===== src/rtl/riscv_mc_ctrl_if.sv =====
// Control-side bundle for the multi-cycle RV32 controller: decoded op and
// datapath/memory status in, every strobe and select out.
//
// Handshake semantics (imem and dmem alike): the controller raises *_req and
// holds it, with dmem_we stable, until the cycle in which the matching
// *_ready is sampled high. That cycle completes the transfer. *_ready is
// only meaningful while *_req is high.
interface riscv_mc_ctrl_if #(
  parameter int CNT_W = 32
);
  logic [3:0]       op;
  logic             alu_zero;
  logic             imem_ready;
  logic             dmem_ready;
  logic             imem_req;
  logic             dmem_req;
  logic             dmem_we;
  logic             ir_we;
  logic             pc_we;
  logic [1:0]       pc_sel;
  logic             rf_we;
  logic [1:0]       wb_sel;
  logic             alu_src_b;
  logic             alu_op;
  logic             retire;
  logic [CNT_W-1:0] retired_cnt;
  logic             halted;
  logic [1:0]       trap_cause;
  logic [2:0]       dbg_state;

  modport master (
    input  op, alu_zero, imem_ready, dmem_ready,
    output imem_req, dmem_req, dmem_we, ir_we, pc_we, pc_sel, rf_we, wb_sel,
           alu_src_b, alu_op, retire, retired_cnt, halted, trap_cause, dbg_state
  );

  modport slave (
    output op, alu_zero, imem_ready, dmem_ready,
    input  imem_req, dmem_req, dmem_we, ir_we, pc_we, pc_sel, rf_we, wb_sel,
           alu_src_b, alu_op, retire, retired_cnt, halted, trap_cause, dbg_state
  );
endinterface


===== src/rtl/riscv_mc_ctrl.sv =====
// Multi-cycle control FSM for the RV32 subset core. Sequences
// FETCH/DECODE/EXEC/MEM/WB, traps on illegal ops and memory timeouts, and
// counts retired instructions.
// Op encoding: 0 NOP, 1 UNKNOWN, 2 ADDI, 3 LUI, 4 SB, 5 LBU, 6 BEQ, 7 BNE,
// 8 JAL, 9 JALR; anything above 9 is illegal.
module riscv_mc_ctrl #(
  parameter int CNT_W     = 32,
  parameter int TIMEOUT_P = 64
) (
  input  logic            clk,
  input  logic            rst,
  riscv_mc_ctrl_if.master bus
);
  localparam logic [3:0] OP_NOP  = 4'd0;
  localparam logic [3:0] OP_UNK  = 4'd1;
  localparam logic [3:0] OP_ADDI = 4'd2;
  localparam logic [3:0] OP_LUI  = 4'd3;
  localparam logic [3:0] OP_SB   = 4'd4;
  localparam logic [3:0] OP_LBU  = 4'd5;
  localparam logic [3:0] OP_BEQ  = 4'd6;
  localparam logic [3:0] OP_BNE  = 4'd7;
  localparam logic [3:0] OP_JAL  = 4'd8;
  localparam logic [3:0] OP_JALR = 4'd9;

  localparam int WAIT_W = (TIMEOUT_P > 0) ? $clog2(TIMEOUT_P + 1) : 1;
  localparam logic [WAIT_W-1:0] WAIT_MAX = WAIT_W'(TIMEOUT_P);
  localparam bit TIMEOUT_EN = (TIMEOUT_P > 0);

  typedef enum logic [2:0] {
    S_FETCH  = 3'd0,
    S_DECODE = 3'd1,
    S_EXEC   = 3'd2,
    S_MEM    = 3'd3,
    S_WB     = 3'd4,
    S_TRAP   = 3'd5
  } state_t;

  state_t            state_q, state_d;
  logic [WAIT_W-1:0] wait_q, wait_d;
  logic [1:0]        cause_q, cause_d;
  logic [CNT_W-1:0]  cnt_q, cnt_d;

  logic       imem_req, dmem_req, dmem_we, ir_we, pc_we, rf_we;
  logic       alu_src_b, alu_op, retire;
  logic [1:0] pc_sel, wb_sel;

  // State, wait counter, trap cause and retire counter registers.
  always_ff @(posedge clk or posedge rst) begin
    if (rst) begin
      state_q <= S_FETCH;
      wait_q  <= '0;
      cause_q <= 2'd0;
      cnt_q   <= '0;
    end else begin
      state_q <= state_d;
      wait_q  <= wait_d;
      cause_q <= cause_d;
      cnt_q   <= cnt_d;
    end
  end

  // Next-state and strobe decode. wait_d defaults to 0 so any entry into
  // FETCH or MEM starts a fresh wait count; it only grows while a request
  // is stalled. Ready in the limit cycle takes priority over the trap.
  always_comb begin
    state_d   = state_q;
    wait_d    = '0;
    cause_d   = cause_q;
    imem_req  = 1'b0;
    dmem_req  = 1'b0;
    dmem_we   = 1'b0;
    ir_we     = 1'b0;
    pc_we     = 1'b0;
    pc_sel    = 2'd0;
    rf_we     = 1'b0;
    wb_sel    = 2'd0;
    alu_src_b = 1'b0;
    alu_op    = 1'b0;
    retire    = 1'b0;
    case (state_q)
      S_FETCH: begin
        imem_req = 1'b1;
        if (bus.imem_ready) begin
          ir_we   = 1'b1;
          state_d = S_DECODE;
        end else if (TIMEOUT_EN && (wait_q == WAIT_MAX)) begin
          state_d = S_TRAP;
          cause_d = 2'd2;
        end else if (TIMEOUT_EN) begin
          wait_d = wait_q + 1'b1;
        end
      end
      S_DECODE: begin
        if (bus.op == OP_NOP) begin
          pc_we   = 1'b1;
          retire  = 1'b1;
          state_d = S_FETCH;
        end else if ((bus.op == OP_UNK) || (bus.op > OP_JALR)) begin
          state_d = S_TRAP;
          cause_d = 2'd1;
        end else begin
          state_d = S_EXEC;
        end
      end
      S_EXEC: begin
        case (bus.op)
          OP_ADDI, OP_LUI, OP_JALR: begin
            alu_src_b = 1'b1;
            state_d   = S_WB;
          end
          OP_SB, OP_LBU: begin
            alu_src_b = 1'b1;
            state_d   = S_MEM;
          end
          OP_BEQ, OP_BNE: begin
            alu_op  = 1'b1;
            pc_we   = 1'b1;
            retire  = 1'b1;
            pc_sel  = ((bus.op == OP_BEQ) == bus.alu_zero) ? 2'd1 : 2'd0;
            state_d = S_FETCH;
          end
          OP_JAL: state_d = S_WB;
          default: begin
            // op changed to something non-executable after DECODE
            state_d = S_TRAP;
            cause_d = 2'd1;
          end
        endcase
      end
      S_MEM: begin
        dmem_req = 1'b1;
        dmem_we  = (bus.op == OP_SB);
        if (bus.dmem_ready) begin
          if (bus.op == OP_SB) begin
            pc_we   = 1'b1;
            retire  = 1'b1;
            state_d = S_FETCH;
          end else begin
            state_d = S_WB;
          end
        end else if (TIMEOUT_EN && (wait_q == WAIT_MAX)) begin
          state_d = S_TRAP;
          cause_d = 2'd3;
        end else if (TIMEOUT_EN) begin
          wait_d = wait_q + 1'b1;
        end
      end
      S_WB: begin
        rf_we   = 1'b1;
        pc_we   = 1'b1;
        retire  = 1'b1;
        state_d = S_FETCH;
        case (bus.op)
          OP_LBU:  wb_sel = 2'd1;
          OP_JAL:  begin wb_sel = 2'd2; pc_sel = 2'd1; end
          OP_JALR: begin wb_sel = 2'd2; pc_sel = 2'd2; end
          default: wb_sel = 2'd0;
        endcase
      end
      S_TRAP:  state_d = S_TRAP;
      default: state_d = S_TRAP;
    endcase
  end

  // Retire counter; wraps naturally at all-ones.
  always_comb begin
    cnt_d = cnt_q + {{(CNT_W-1){1'b0}}, retire};
  end

  // Outputs are forced low while rst is high so an in-flight request drops
  // immediately rather than at the next clock.
  assign bus.imem_req    = imem_req  & ~rst;
  assign bus.dmem_req    = dmem_req  & ~rst;
  assign bus.dmem_we     = dmem_we   & ~rst;
  assign bus.ir_we       = ir_we     & ~rst;
  assign bus.pc_we       = pc_we     & ~rst;
  assign bus.pc_sel      = pc_sel    & {2{~rst}};
  assign bus.rf_we       = rf_we     & ~rst;
  assign bus.wb_sel      = wb_sel    & {2{~rst}};
  assign bus.alu_src_b   = alu_src_b & ~rst;
  assign bus.alu_op      = alu_op    & ~rst;
  assign bus.retire      = retire    & ~rst;
  assign bus.retired_cnt = cnt_q;
  assign bus.halted      = (state_q == S_TRAP);
  assign bus.trap_cause  = cause_q;
  assign bus.dbg_state   = state_q;
endmodule


===== src/flat_wrapper.sv =====
// flat-port wrapper written by rule: the top's interface ports become plain ports
module riscv_mc_ctrl_flat 
#(
  parameter int CNT_W     = 32,
  parameter int TIMEOUT_P = 64
)
  (clk, rst, bus_op, bus_alu_zero, bus_imem_ready, bus_dmem_ready, bus_imem_req, bus_dmem_req, bus_dmem_we, bus_ir_we, bus_pc_we, bus_pc_sel, bus_rf_we, bus_wb_sel, bus_alu_src_b, bus_alu_op, bus_retire, bus_retired_cnt, bus_halted, bus_trap_cause, bus_dbg_state);
  riscv_mc_ctrl_if #(.CNT_W(CNT_W)) bus_i ();
  input  logic clk;
  input  logic rst;
  input wire logic [$bits(bus_i.op)-1:0] bus_op;
  input wire logic [$bits(bus_i.alu_zero)-1:0] bus_alu_zero;
  input wire logic [$bits(bus_i.imem_ready)-1:0] bus_imem_ready;
  input wire logic [$bits(bus_i.dmem_ready)-1:0] bus_dmem_ready;
  output wire logic [$bits(bus_i.imem_req)-1:0] bus_imem_req;
  output wire logic [$bits(bus_i.dmem_req)-1:0] bus_dmem_req;
  output wire logic [$bits(bus_i.dmem_we)-1:0] bus_dmem_we;
  output wire logic [$bits(bus_i.ir_we)-1:0] bus_ir_we;
  output wire logic [$bits(bus_i.pc_we)-1:0] bus_pc_we;
  output wire logic [$bits(bus_i.pc_sel)-1:0] bus_pc_sel;
  output wire logic [$bits(bus_i.rf_we)-1:0] bus_rf_we;
  output wire logic [$bits(bus_i.wb_sel)-1:0] bus_wb_sel;
  output wire logic [$bits(bus_i.alu_src_b)-1:0] bus_alu_src_b;
  output wire logic [$bits(bus_i.alu_op)-1:0] bus_alu_op;
  output wire logic [$bits(bus_i.retire)-1:0] bus_retire;
  output wire logic [$bits(bus_i.retired_cnt)-1:0] bus_retired_cnt;
  output wire logic [$bits(bus_i.halted)-1:0] bus_halted;
  output wire logic [$bits(bus_i.trap_cause)-1:0] bus_trap_cause;
  output wire logic [$bits(bus_i.dbg_state)-1:0] bus_dbg_state;
  assign bus_i.op = bus_op;
  assign bus_i.alu_zero = bus_alu_zero;
  assign bus_i.imem_ready = bus_imem_ready;
  assign bus_i.dmem_ready = bus_dmem_ready;
  assign bus_imem_req = bus_i.imem_req;
  assign bus_dmem_req = bus_i.dmem_req;
  assign bus_dmem_we = bus_i.dmem_we;
  assign bus_ir_we = bus_i.ir_we;
  assign bus_pc_we = bus_i.pc_we;
  assign bus_pc_sel = bus_i.pc_sel;
  assign bus_rf_we = bus_i.rf_we;
  assign bus_wb_sel = bus_i.wb_sel;
  assign bus_alu_src_b = bus_i.alu_src_b;
  assign bus_alu_op = bus_i.alu_op;
  assign bus_retire = bus_i.retire;
  assign bus_retired_cnt = bus_i.retired_cnt;
  assign bus_halted = bus_i.halted;
  assign bus_trap_cause = bus_i.trap_cause;
  assign bus_dbg_state = bus_i.dbg_state;
  riscv_mc_ctrl #(.CNT_W(CNT_W), .TIMEOUT_P(TIMEOUT_P)) u_core (.clk(clk), .rst(rst), .bus(bus_i));
endmodule

===== config.mk =====
export PLATFORM = ihp-sg13g2
export DESIGN_NAME = riscv_mc_ctrl_flat
export DESIGN_NICKNAME = d
export VERILOG_FILES = /design/src/rtl/riscv_mc_ctrl_if.sv /design/src/rtl/riscv_mc_ctrl.sv /design/src/flat_wrapper.sv
export SDC_FILE = /design/constraint.sdc
export NUM_CORES = 1
export LEC_CHECK = 0
export ABC_AREA = 1
export BUFFER_PORTS_ARGS = -buffer_cell sg13g2_buf_2
export CORE_AREA = 20 20 133 91
export DETAILED_ROUTE_END_ITERATION = 16
export DIE_AREA = 0 0 153 111
export PLACE_DENSITY_LB_ADDON = 0.12
export SLEW_MARGIN = 40
export SYNTH_ARGS = -nofsm -noshare
export SYNTH_HDL_FRONTEND = slang
export SYNTH_SLANG_ARGS = --single-unit

===== constraint.sdc =====
create_clock -name clk -period 3.3 [get_ports clk]
set_clock_uncertainty 0.1 [all_clocks]
set_input_delay 0.495 -clock clk [delete_from_list [all_inputs] [get_ports clk]]
set_output_delay 0.495 -clock clk [all_outputs]
set_load 0.005 [all_outputs]

# Word-level counts from Yosys, hierarchy flattened
# Index checks and enable logic that the tools add are counted.
dict set report totals {
  regBits 44
  in_bits 9
  output_inout_bits 51
  elab_cells 92
}
dict set report classes {
  add_sub_neg 2
  magnitude_cmp 1
  n_eq_ne 23
  muxes 40
  bitwise_logic 11
  n_reduce_logical 11
}
# cell count
set ops {}
lappend ops {{adder 32 x 1 -> 32 bit} 1}
lappend ops {{two-way mux 7 bit} 3}
lappend ops {{two-way mux 2 bit} 9}
lappend ops {{two-way mux 3 bit} 6}
lappend ops {{== test 4 x 3 -> 1 bit (second input constant)} 4}
lappend ops {{case mux 3 bit (5 select lines)} 1}
lappend ops {{two-way mux 1 bit} 14}
lappend ops {{case mux 7 bit (2 select lines)} 1}
lappend ops {{case mux 2 bit (2 select lines)} 3}
lappend ops {{case mux 3 bit (3 select lines)} 1}
lappend ops {{AND 1 bit} 8}
lappend ops {{== test 4 x 2 -> 1 bit (second input constant)} 2}
lappend ops {{== test 4 bit (second input constant)} 2}
lappend ops {{!= test 2 bit (second input constant)} 4}
lappend ops {{case mux 2 bit (4 select lines)} 1}
lappend ops {{AND reduction 8 bit} 1}
lappend ops {{OR reduction 8 bit} 1}
lappend ops {{adder 7 x 1 -> 7 bit (second input constant)} 1}
lappend ops {{== test 7 bit (second input constant)} 1}
lappend ops {{== test 3 x 2 -> 1 bit (second input constant)} 2}
lappend ops {{== test 3 bit (second input constant)} 2}
lappend ops {{!= test 2 x 1 -> 1 bit (second input constant)} 3}
lappend ops {{OR reduction 2 bit} 3}
lappend ops {{OR reduction 5 bit} 1}
lappend ops {{12 further kinds} 13}

# Depth between registers and ports, before layout
# Gate-level depths: netlist (run 1).
dict set report depth {
  word_depth 6
  depth_mapped 18
  ltp_nobuf 18
}

# Worst setup path after synthesis (run 1)
# No wires, ideal clock.
dict set report synth_timing {
  kind {input port to flip-flop}
  start {in bus_op[3]}
  end {reg u_core.cnt_q[28], in the netlist u_core.bus.retired_cnt[28]}
  setup_time_ns 0.119
  arrival_ns 2.869
  required_time_ns 3.081
  slack_ns 0.211
  path_stages 17
  n_path_buf 0
  path_cell_list {inv_2 > nand2_1 > nor2_2 > nand2_2 > nand3_1 > nand4_1 > nor3_2 > nand4_1 > nor3_2 > nand4_1 > nor3_2 > nand4_1 > nor3_2 > nand3_1 > nor3_2 > nand3_1 > nand2_1}
}
dict set report synth_via {
  elab_chain_cells 5
  word_cells_on_any_way 11
}
# item line_no
set synth_rtl {}
lappend synth_rtl {{from (decl)} flat_wrapper.sv:11} ;# input wire logic [$bits(bus_i.op)-1:0] bus_op;
lappend synth_rtl {{== test 4 x 3 -> 1 bit, on equally long branches} {riscv_mc_ctrl.sv:134, riscv_mc_ctrl.sv:106}}
lappend synth_rtl {{two-way mux 1 bit or OR reduction 2 bit (tied branches)} {riscv_mc_ctrl.sv:134, riscv_mc_ctrl.sv:106}}
lappend synth_rtl {{two-way mux 1 bit, on equally long branches} {riscv_mc_ctrl.sv:133, riscv_mc_ctrl.sv:106}}
lappend synth_rtl {{case mux 1 bit (4 select lines) (*)} riscv_mc_ctrl.sv:80} ;# case (state_q)
lappend synth_rtl {{adder 32 x 1 -> 32 bit (*)} riscv_mc_ctrl.sv:167} ;# cnt_d = cnt_q + {{(CNT_W-1){1'b0}}, retire};
lappend synth_rtl {{named net u_core.cnt_d[28]} riscv_mc_ctrl.sv:41} ;# logic [CNT_W-1:0] cnt_q, cnt_d;
lappend synth_rtl {{to (signal assigned)} riscv_mc_ctrl.sv:58} ;# cnt_q <= cnt_d;
lappend synth_rtl {{to (decl)} riscv_mc_ctrl.sv:41}
# The timed path passes the listed nets; every way through them passes the cells marked *.
# A chain may end at the register's enable or synchronous reset.

# Final worst setup path (run 1)
# Ends and elaborated chain as after synthesis.

==> results of run 1 <==
==> final timing paths <==
path	start	end	slack (ns)	cells past startpoint
worst max-delay path	bus_op[3]	u_core.bus.retired_cnt[28]$_DFF_PP0_	0.35	20
worst min-delay path	u_core.wait_q[0]$_DFF_PP0_	u_core.wait_q[0]$_DFF_PP0_	0.18	1
worst max register to register	u_core.bus.dbg_state[0]$_DFF_PP0_	u_core.bus.retired_cnt[28]$_DFF_PP0_	0.41	18
worst min register to register	u_core.wait_q[0]$_DFF_PP0_	u_core.wait_q[0]$_DFF_PP0_	0.18	1
max in group asynchronous	rst	u_core.bus.retired_cnt[19]$_DFF_PP0_	1.85	5
min in group asynchronous	rst	u_core.bus.dbg_state[0]$_DFF_PP0_	0.56	2
==> cell type report <==
type	count	area (um^2)	share of cell area (%)
clock buffers	9	130.6	2.747
repair buffers	72	653.2	13.74
clock inverters	4	21.77	0.4578
multi-input cells	163	1562	32.85
flip-flops and latches	44	2156	45.33
inverters	41	232.2	4.884
==> metrics by stage <==
stage	total power [W]	area (um^2)	TNS, ns
6_report	0.001352	4756	0
4_1_cts	0.001365	4710	0
2_1_floorplan	0.001025	3957	0
5_1_grt	0.001423	4756	0
3_5_place_dp	0.001150	4558	-0.2375
3_3_place_gp	0.001146	4558	0
==> worst max-delay path, stage by stage <==
cell,delay [ns]
buf_2,0.07
inv_2,0.04
nand2_1,0.15
nor2_2,0.13
nand2_2,0.06
nand3_1,0.07
nand4_1,0.20
nor3_2,0.12
nand4_1,0.18
nor3_2,0.13
nand4_1,0.21
nor3_2,0.20
nand4_1,0.18
nor3_2,0.16
nand3_1,0.12
buf_4,0.10
nor3_2,0.12
buf_8,0.11
nand3_1,0.07
nand2_1,0.05
==> layer usage <==
layer / vias up / wire length [um] / GRT usage, %
Metal1: 1000 / - / -
Metal5: - / 0 / 0
Metal4: 0 / 22 / 0
Metal3: 7 / 3472 / 10.24
Metal2: 793 / 3599 / 13.34
==> cell families (layout without fill, tap and decap cells) <==
kind of cell	count (synthesis)	in the layout	synth area share (%)
AOI/OAI and AO/OA	25	25	6.234
DFF	44	44	54.47
buffers and inverters	42	126	6.052
and+or+nand+nor	119	119	26.27
xor gates and xnor gates	19	19	6.969
==> Yosys cell counts <==
library cell / count
nor4_1: 1
nor2_1: 27
nor2_2: 2
nor3_1: 11
nand2_1: 29
a21oi_1: 12
a21o_1: 3
inv_1: 38
nor2b_1: 9
buf_1: 1
a221oi_1: 1
nand3_1: 20
xor2_1: 11
inv_4: 1
nor2b_2: 1
nand2b_1: 2
a22oi_1: 2
nor3_2: 5
dfrbpq_1: 44
inv_2: 2
and2_1: 4
xnor2_1: 8
nand4_1: 6
nand3b_1: 1
nand2_2: 1
o21ai_1: 7
==> power groups by stage <==
stage | Combinational (W) | Sequential (W) | Clock, W
floorplan | 0.000148 | 0.000877 | 0
global placement | 0.000262 | 0.000884 | 0
detailed placement | 0.000265 | 0.000885 | 0
CTS | 0.000266 | 0.000876 | 0.000224
global route | 0.000298 | 0.000885 | 0.000240
finish | 0.000259 | 0.000875 | 0.000217
==> flip-flops by register name, summed over array words and instances (netlist names) <==
signal	count
u_core.bus.dbg_state	3
u_core.bus.retired_cnt	32
u_core.bus.trap_cause	2
u_core.wait_q	7
==> summary.md, run 1 <==
| Metric | Value |
|---|---|
| Final Max Slew Viols | `0` |
| Routed WL | `7094 um` |
| Cell Area, Synth | `0.003957 mm^2` |
| Total iterations of the first detailed-routing run | `4` |
| Static Leakage | `205.3 nW` |
| Area contributors post-synth | `dfrbpq_1 (54%), nand2_1 (5.3%), inv_1 (5.2%)` |
| Vias in the first global route | `1917` |
| Fmax | `339.3 MHz` |
| Largest net degree at the start of global routing | `9` |
| Commonest non-fill, non-tap cell in the layout | `buf_2` |
| N_diodes | `0` |
| Fin util | `61.96%` |
| Drt drc | `0` |
| CTS clk-pin slew, worst paths | `0.05 ns` |
| Clk root buf | `buf_4` |
| Clk Latency, worst-skew pair | `0.22 ns` |
| Yosys top cell area share | `54.47%` |
| Global route overflow | `0` |
| Slew @ Worst Pin | `0.2651 ns` |
| Initial antenna violation count | `0` |
| Vias per cell | `5.405` |
| WL per Instance | `21.30 um` |
| Final ANT Viol Nets | `0` |
| Starting Density | `51.56%` |
| I/O pin cnt | `60` |
| Yosys warns | `1` |
| # hold bufs at CTS | `0` |
| Port Buffer Count | `59` |
| Minimum clock period | `2.947 ns` |
| PnR worst setup slack | `0.3528 ns` |
| Pint | `0.001049 W` |
| Area grow syn2layout | `20.17%` |
| Placed Instances | `317` |
| Hold Fails Final Rpt | `0` |
| Power Density | `284.3 mW/mm^2` |
| Peak supply drop | `7240 uV` |
| WS Path Type | `in -> reg` |
| NumNets Final | `340` |
| CTS tree | `built` |
| Relative slew margins | `89.43%` |
| Register area share after synthesis | `54.47%` |
| GP Congestion | `0.5136` |
| Required time worst endpoint | `3.31 ns` |
| Maxcap violations | `0` |
| Share of layout cells above drive strength 1 | `24.62%` |
| Post-Syn Area per Cell | `15.89 um^2` |
| Filler Cell Count | `414` |
| Gate power share | `19.2%` |
| Buffer depth of the longest clock path | `2` |
| # setup viols final | `0` |
| Number of gates resized after CTS | `0` |
| Max-fanout violation count | `0` |
| Sequential group share of total power | `64.8%` |
| Postcts setup bufs | `0` |
| Tcrit/Tclk final | `89.31%` |
| Row cnt | `18` |
| # clock sinks | `44` |
| Syn nets | `258` |
| Synth Register Bits | `44` |
| Tap Count | `0` |
| Final hold slack | `0.1813 ns` |
| DR iter-0 viols | `49` |
| Die Area | `0.01698 mm^2` |
| Status | `finished, final reports clean` |
| Most frequent cells in the layout | `buf_2 (59), dfrbpq_1 (44), inv_1 (42), nand2_1 (29), nor2_1 (27)` |
| Core area | `0.007675 mm^2` |
| Worst Hold Class | `reg -> reg` |
| Largest fanout on the critical path | `6` |
| Startpoint Class | `primary input` |
| Post-Place Worst Slack | `-0.06651 ns` |
| Cell count after synthesis | `249` |
| DIE HEIGHT | `111 um` |
| Sw Pwr | `0.0003023 W` |
| RSZ-0062 raised after global routing | `false` |
| CTS Buf Count | `9` |
| Cell accounting for the most synthesized area | `dfrbpq_1` |
| DP HPWL | `5760 um` |
| First-pass GRT wire length | `11360 um` |
| Die Span X | `153 um` |
| Worst Path Arrival | `2.96 ns` |
| Non-filler instance count after layout | `333` |
| CP endpoint kind | `flop` |
| Clock Power Share | `16.1%` |
| Sw Share | `22.36%` |
| Synth cell types | `26` |
| GRT Total Usage | `5.802%` |
| H-tree depth | `3` |
| Via count | `1800` |
Note: power is estimated with default switching activity, not from simulation.
==> run 2: changes to the inputs <==
Settings changed: CELL_PAD_IN_SITES_DETAIL_PLACEMENT set to 0, CELL_PAD_IN_SITES_GLOBAL_PLACEMENT set to 1, CORE_AREA 20 20 133 91 to 20 20 145 99, CTS_BUF_LIST set to sg13g2_buf_8, CTS_CLUSTER_SIZE set to 8, DIE_AREA 0 0 153 111 to 0 0 165 119.
==> run 2 against run 1 <==
Sequential cell count did not move; fmax rose by 0.40%; clock-buffer cell count did not move; sequential power rose by 0.6%; combinational power barely moved; critical path depth fell by 1; wire length rose by 3.0%; power rose by 9.2%; non-clock buffer count rose by 1; sequential share of layout area fell by 0.77 points; hold slack got worse by 0.015 ns; first-iteration DRC count fell by 22%; critical endpoint is now u_core.bus.retired_cnt[31]$_DFF_PP0_.
==> summary.md, run 2 (same netlist as run 1, synthesis figures left out) <==
| Metric | Value |
|---|---|
| Status | `finished, final reports clean` |
| TNS Setup | `0 ns` |
| First-pass GRT wire length | `11540 um` |
| Sw Pwr | `0.0003227 W` |
| Area grow syn2layout | `22.24%` |
| Clk Latency, worst-skew pair | `0.17 ns` |
| Metal4 WL | `1 um` |
| Power Density | `305.1 mW/mm^2` |
| Peak supply drop | `5092 uV` |
| CP endpoint kind | `flop` |
| Global route overflow | `0` |
| Sequential group share of total power | `59.6%` |
| Routed WL | `7306 um` |
| Buffer depth of the longest clock path | `2` |
| Maxcap violations | `0` |
| DRT Metal2 WL | `3563 um` |
| Starting Density | `41.94%` |
| # clock sinks | `44` |
| Fin util | `51.27%` |
| Die Area | `0.01964 mm^2` |
| Worst Path Arrival | `2.89 ns` |
| Final ANT Viol Nets | `0` |
| Commonest non-fill, non-tap cell in the layout | `buf_2` |
| Minimum clock period | `2.936 ns` |
| Core area | `0.009435 mm^2` |
| Final Max Slew Viols | `0` |
| Drt drc | `0` |
| Clock Power Share | `22.8%` |
| Hold Fails Final Rpt | `0` |
| Max reg flops | `32` |
| Pwr Total | `0.001476 W` |
| Total iterations of the first detailed-routing run | `4` |
| Largest net degree at the start of global routing | `9` |
| DR iter-0 viols | `38` |
| DR WL Metal3 | `3741 um` |
| Area after DPL | `0.004580 mm^2` |
| CTS clk-pin slew, worst paths | `0.03 ns` |
| Vias per cell | `5.338` |
| Pint | `0.001153 W` |
| # hold bufs at CTS | `0` |
| Via count | `1783` |
| Required time worst endpoint | `3.25 ns` |
| N_diodes | `0` |
| WL per Instance | `21.87 um` |
| DP HPWL | `5953 um` |
| Slew @ Worst Pin | `0.2573 ns` |
| Worst Hold Class | `reg -> reg` |
| Row cnt | `20` |
| WS Path Type | `in -> reg` |
| Max-fanout violation count | `0` |
| Sw Share | `21.86%` |
| Non-filler instance count after layout | `334` |
| # setup viols final | `0` |
| Die Span X | `165 um` |
| Gate power share | `17.5%` |
| CTS tree | `built` |
| Tcrit/Tclk final | `88.96%` |
| Clk root buf | `buf_8` |
| Port Buffer Count | `59` |
| Largest fanout on the critical path | `6` |
| Fmax | `340.7 MHz` |
| Tap Count | `0` |
| Design Area, Final | `0.004837 mm^2` |
| I/O pin cnt | `60` |
| H-tree depth | `3` |
| GRT Total Usage | `5.236%` |
| RSZ-0062 raised after global routing | `false` |
| Startpoint Class | `primary input` |
| Vias in the first global route | `1923` |
| GP Congestion | `0.4966` |
| DIE HEIGHT | `119 um` |
| Relative slew margins | `89.74%` |
| Share of layout cells above drive strength 1 | `24.25%` |
| Filler Cell Count | `554` |
| Static Leakage | `310.9 nW` |
| Initial antenna violation count | `0` |
| Placed Instances | `320` |
| CTS Buf Count | `9` |
| NumNets Final | `341` |
| Most frequent cells in the layout | `buf_2 (59), dfrbpq_1 (44), inv_1 (42), nand2_1 (29), nor2_1 (27)` |
-- run 2: changes by cell type in the layout (fill, tap and decap cells not counted) --
cell | before | now
buf_1 | 11 | 13
buf_8 | 1 | 10
buf_4 | 10 | 0
-- run 2: power by group through the flow --
stage | registers (W) | clock network, W | logic (W)
3_3_place_gp | 0.000890 | 0 | 0.000267
6_report | 0.000880 | 0.000337 | 0.000258
3_5_place_dp | 0.000888 | 0 | 0.000265
4_1_cts | 0.000882 | 0.000346 | 0.000264
5_1_grt | 0.000891 | 0.000364 | 0.000296
2_1_floorplan | 0.000877 | 0 | 0.000148
-- run 2: worst max-delay path: stages --
cell,delay (ns)
buf_2,0.08
nor2_1,0.08
inv_1,0.07
nor2_2,0.08
nand2_2,0.06
nand3_1,0.06
nand4_1,0.15
nor3_2,0.16
nand4_1,0.17
nor3_2,0.11
nand4_1,0.21
nor3_2,0.20
nand4_1,0.18
nor3_2,0.16
nand3_1,0.24
nor3_2,0.15
buf_8,0.11
nand3_1,0.07
nand2_1,0.04
-- run 2: area by class of cell --
type | count | area (um^2) | area share [%]
Sequential cell | 44 | 2156 | 44.56
Multi-Input combinational cell | 163 | 1562 | 32.30
Timing Repair Buffer | 73 | 653.2 | 13.50
Inverter | 41 | 232.2 | 4.801
Clock buffer | 9 | 212.3 | 4.389
Clock inverter | 4 | 21.77 | 0.4501
-- run 2: what timing repair did --
| item | CTS | global route |
|---|---|---|
| setup buffers | 0 | 1 |
| gates resized for setup | 0 | 0 |
| endpoints found under the setup margin | 0 | 5 |
-- run 2: worst paths after layout --
path                            cells after the start                               from                              endpoint  slack [ns]
max in group asynchronous                           5                                rst   u_core.bus.retired_cnt[8]$_DFF_PP0_        1.95
worst max-delay path                               19                          bus_op[0]  u_core.bus.retired_cnt[31]$_DFF_PP0_        0.36
worst min-delay path                                1         u_core.wait_q[0]$_DFF_PP0_            u_core.wait_q[0]$_DFF_PP0_        0.17
worst max register to register                     17  u_core.bus.dbg_state[1]$_DFF_PP0_  u_core.bus.retired_cnt[31]$_DFF_PP0_        0.40
worst min register to register                      1         u_core.wait_q[0]$_DFF_PP0_            u_core.wait_q[0]$_DFF_PP0_        0.17
min in group asynchronous                           2                                rst  u_core.bus.trap_cause[0]$_DFFE_PP0P_        0.59
-- run 2: stage by stage --
stage / worst slack, ns / hold WS (ns)
after global placement: 0.2678 / 0.1591
final: 0.3645 / 0.1668
after floorplan: 0.2114 / 0.1449
after global routing: 0.02178 / 0.1810
after CTS: 0.3257 / 0.1673
after detailed placement: 0.1420 / 0.1588
-- run 2: metal layers --
| layer | global-route usage, % | vias up | part of all wire (%) |
|---|---|---|---|
| Metal5 | 0 | - | 0 |
| Metal4 | 0 | 0 | 0.014 |
| Metal3 | 9.852 | 2 | 51 |
| Metal2 | 11.19 | 781 | 49 |
| Metal1 | - | 1000 | - |
==> run 3: changes to the inputs <==
Settings changed: REMOVE_ABC_BUFFERS set to 1, SLEW_MARGIN 40 to 20.
==> run 3 against run 2 <==
Power up 0.43%; clock power about the same; sequential share of layout area down 0.050 points; final area up 0.11%; critical path depth unchanged; register-to-register slack better by 0.05 ns; fmax down 0.95%; combinational power about the same; setup slack worse by 0.028 ns; clock-buffer cell count unchanged; sequential power about the same; first-iteration DRC count up 18%; highest routed layer unchanged; largest cell class unchanged; largest power group unchanged.
==> summary.md, run 3 (same netlist as run 1, synthesis figures left out) <==
| Metric | Value |
|---|---|
| Commonest non-fill, non-tap cell in the layout | `buf_2` |
| Largest net degree at the start of global routing | `9` |
| Initial antenna violation count | `0` |
| Most frequent cells in the layout | `buf_2 (59), dfrbpq_1 (44), inv_1 (42), nand2_1 (29), nor2_1 (27)` |
| WL per Instance | `22.04 um` |
| Relative slew margins | `90.28%` |
| CP endpoint kind | `flop` |
| CTS Buf Count | `9` |
| Final ANT Viol Nets | `0` |
| Total iterations of the first detailed-routing run | `4` |
| Share of layout cells above drive strength 1 | `24.11%` |
| Status | `finished, final reports clean` |
| Worst Hold Class | `reg -> reg` |
| R2R Setup Slk | `0.45 ns` |
| Routing usage on Metal4 | `0%` |
| # clock sinks | `44` |
| Max reg flops | `32` |
| PnR worst setup slack | `0.3363 ns` |
| Port Buffer Count | `59` |
| Metal4 WL | `22 um` |
| CTS tree | `built` |
| DP HPWL | `6073 um` |
| WS Path Type | `in -> reg` |
| Static Leakage | `309.4 nW` |
| Post-Place Worst Slack | `-0.04135 ns` |
| RSZ-0062 raised after global routing | `false` |
| Peak supply drop | `3999 uV` |
| N_diodes | `0` |
| Row cnt | `20` |
| Die Span X | `165 um` |
| First-pass GRT wire length | `11710 um` |
| Required time worst endpoint | `3.25 ns` |
| Gate power share | `17.6%` |
| Vias in the first global route | `1956` |
| Tap Count | `0` |
| Drt drc | `0` |
| # hold bufs at CTS | `0` |
| GRT Total Usage | `5.333%` |
| Hold Fails Final Rpt | `0` |
| # setup viols final | `0` |
| GP Congestion | `0.4966` |
| Die Area | `0.01964 mm^2` |
| Sequential group share of total power | `59.5%` |
| Vias per cell | `5.405` |
| Via count | `1816` |
| WHS Path Cells | `1` |
| H-tree depth | `3` |
| Worst r2r path cells | `18` |
| NumNets Final | `343` |
| Largest fanout on the critical path | `6` |
| Fmax | `337.4 MHz` |
| CTS clk-pin slew, worst paths | `0.03 ns` |
| Routed WL | `7406 um` |
| I/O pin cnt | `60` |
| Multi-input gate area | `0.001562 mm^2` |
| Global route overflow | `0` |
| DRT Metal2 WL | `3604 um` |
| DIE HEIGHT | `119 um` |
| Buffer depth of the longest clock path | `2` |
| Max-fanout violation count | `0` |
| DR WL Metal3 | `3779 um` |
| Most Used Layer, Global Route | `Metal2` |
| Startpoint Class | `primary input` |
| Core area | `0.009435 mm^2` |
| Tcrit/Tclk final | `89.81%` |
| Sw Share | `22.16%` |
| Starting Density | `41.94%` |
| Worst Path Arrival | `2.92 ns` |
| Final Max Slew Viols | `0` |
| FF/Latch Area | `0.002156 mm^2` |
| Pint | `0.001154 W` |
| Slew @ Worst Pin | `0.2436 ns` |
| Sw Pwr | `0.0003286 W` |
| Metal2 usage | `11.45%` |
| Minimum clock period | `2.964 ns` |
| Area grow syn2layout | `22.37%` |
| Clk Latency, worst-skew pair | `0.17 ns` |
| TNS Setup | `0 ns` |
| Clock Power Share | `22.9%` |
| Metal3 track demand over resource | `9.996%` |
| Maxcap violations | `0` |
| Filler Cell Count | `565` |
| Power Density | `306.1 mW/mm^2` |
| DR iter-0 viols | `45` |
| Clk root buf | `buf_8` |
==> run 3: changes by cell type in the layout (fill, tap and decap cells not counted) <==
cell,before,now
buf_1,13,15
buf_4,0,1
buf_8,10,9
==> run 3: layer usage <==
| metal | vias to the layer above | share of wire [%] |
|---|---|---|
| Metal5 | - | 0 |
| Metal4 | 0 | 0.30 |
| Metal3 | 8 | 51 |
| Metal2 | 798 | 49 |
| Metal1 | 1010 | - |
==> run 3: final timing paths <==
kind | startpoint | endpoint
setup reg to reg | u_core.bus.dbg_state[2]$_DFF_PP0_ | u_core.bus.retired_cnt[31]$_DFF_PP0_
hold / removal | u_core.wait_q[0]$_DFF_PP0_ | u_core.wait_q[0]$_DFF_PP0_
hold reg to reg | u_core.wait_q[0]$_DFF_PP0_ | u_core.wait_q[0]$_DFF_PP0_
max in group asynchronous | rst | u_core.wait_q[5]$_DFF_PP0_
setup / recovery | bus_op[3] | u_core.bus.retired_cnt[31]$_DFF_PP0_
min in group asynchronous | rst | u_core.bus.retired_cnt[0]$_DFF_PP0_
==> run 3: power by group through the flow <==
stage | clock network, W | registers [W] | logic (W)
6_report | 0.000339 | 0.000882 | 0.000261
5_1_grt | 0.000366 | 0.000891 | 0.000297
3_5_place_dp | 0 | 0.000888 | 0.000268
3_3_place_gp | 0 | 0.000890 | 0.000268
2_1_floorplan | 0 | 0.000877 | 0.000147
4_1_cts | 0.000347 | 0.000883 | 0.000267
==> run 3: worst max-delay path, cell delays in order <==
cell and delay, ns:
buf_2 0.07, inv_2 0.04, nand2_1 0.15, nor2_2 0.13, nand2_2 0.07, nand3_1 0.06, nand4_1 0.20, nor3_2 0.12
nand4_1 0.22, nor3_2 0.12, nand4_1 0.16, nor3_2 0.17, nand4_1 0.18, nor3_2 0.17, nand3_1 0.13, buf_4 0.10
nor3_2 0.18, nand3_1 0.12, nand2_1 0.05
==> run 3: layout make-up <==
cell class | instances | area share, %
timing repair buffer | 75 | 13.60
inverter | 41 | 4.796
clock buffer | 9 | 4.384
sequential | 44 | 44.51
clock inverter | 4 | 0.4496
multi-input combinational | 163 | 32.26
==> run 3: timing repair <==
action / CTS / global route
setup endpoints to repair: 0 / 6
resized for setup: 0 / 0
setup buffers: 0 / 5
==> run 3: stage by stage <==
| step | instance area [um^2] | total power (W) | cells | hold WS [ns] | utilization [%] |
|---|---|---|---|---|---|
| 2_1_floorplan | 3950 | 0.001024 | 248 | 0.1449 | - |
| 3_3_place_gp | 4565 | 0.001159 | 318 | 0.1617 | 48.38 |
| 3_5_place_dp | 4565 | 0.001157 | 318 | 0.1609 | 48.38 |
| 4_1_cts | 4799 | 0.001497 | 331 | 0.1712 | 50.87 |
| 5_1_grt | 4843 | 0.001554 | 336 | 0.1980 | 51.33 |
| 6_report | 4843 | 0.001482 | 336 | 0.1718 | 51.33 |
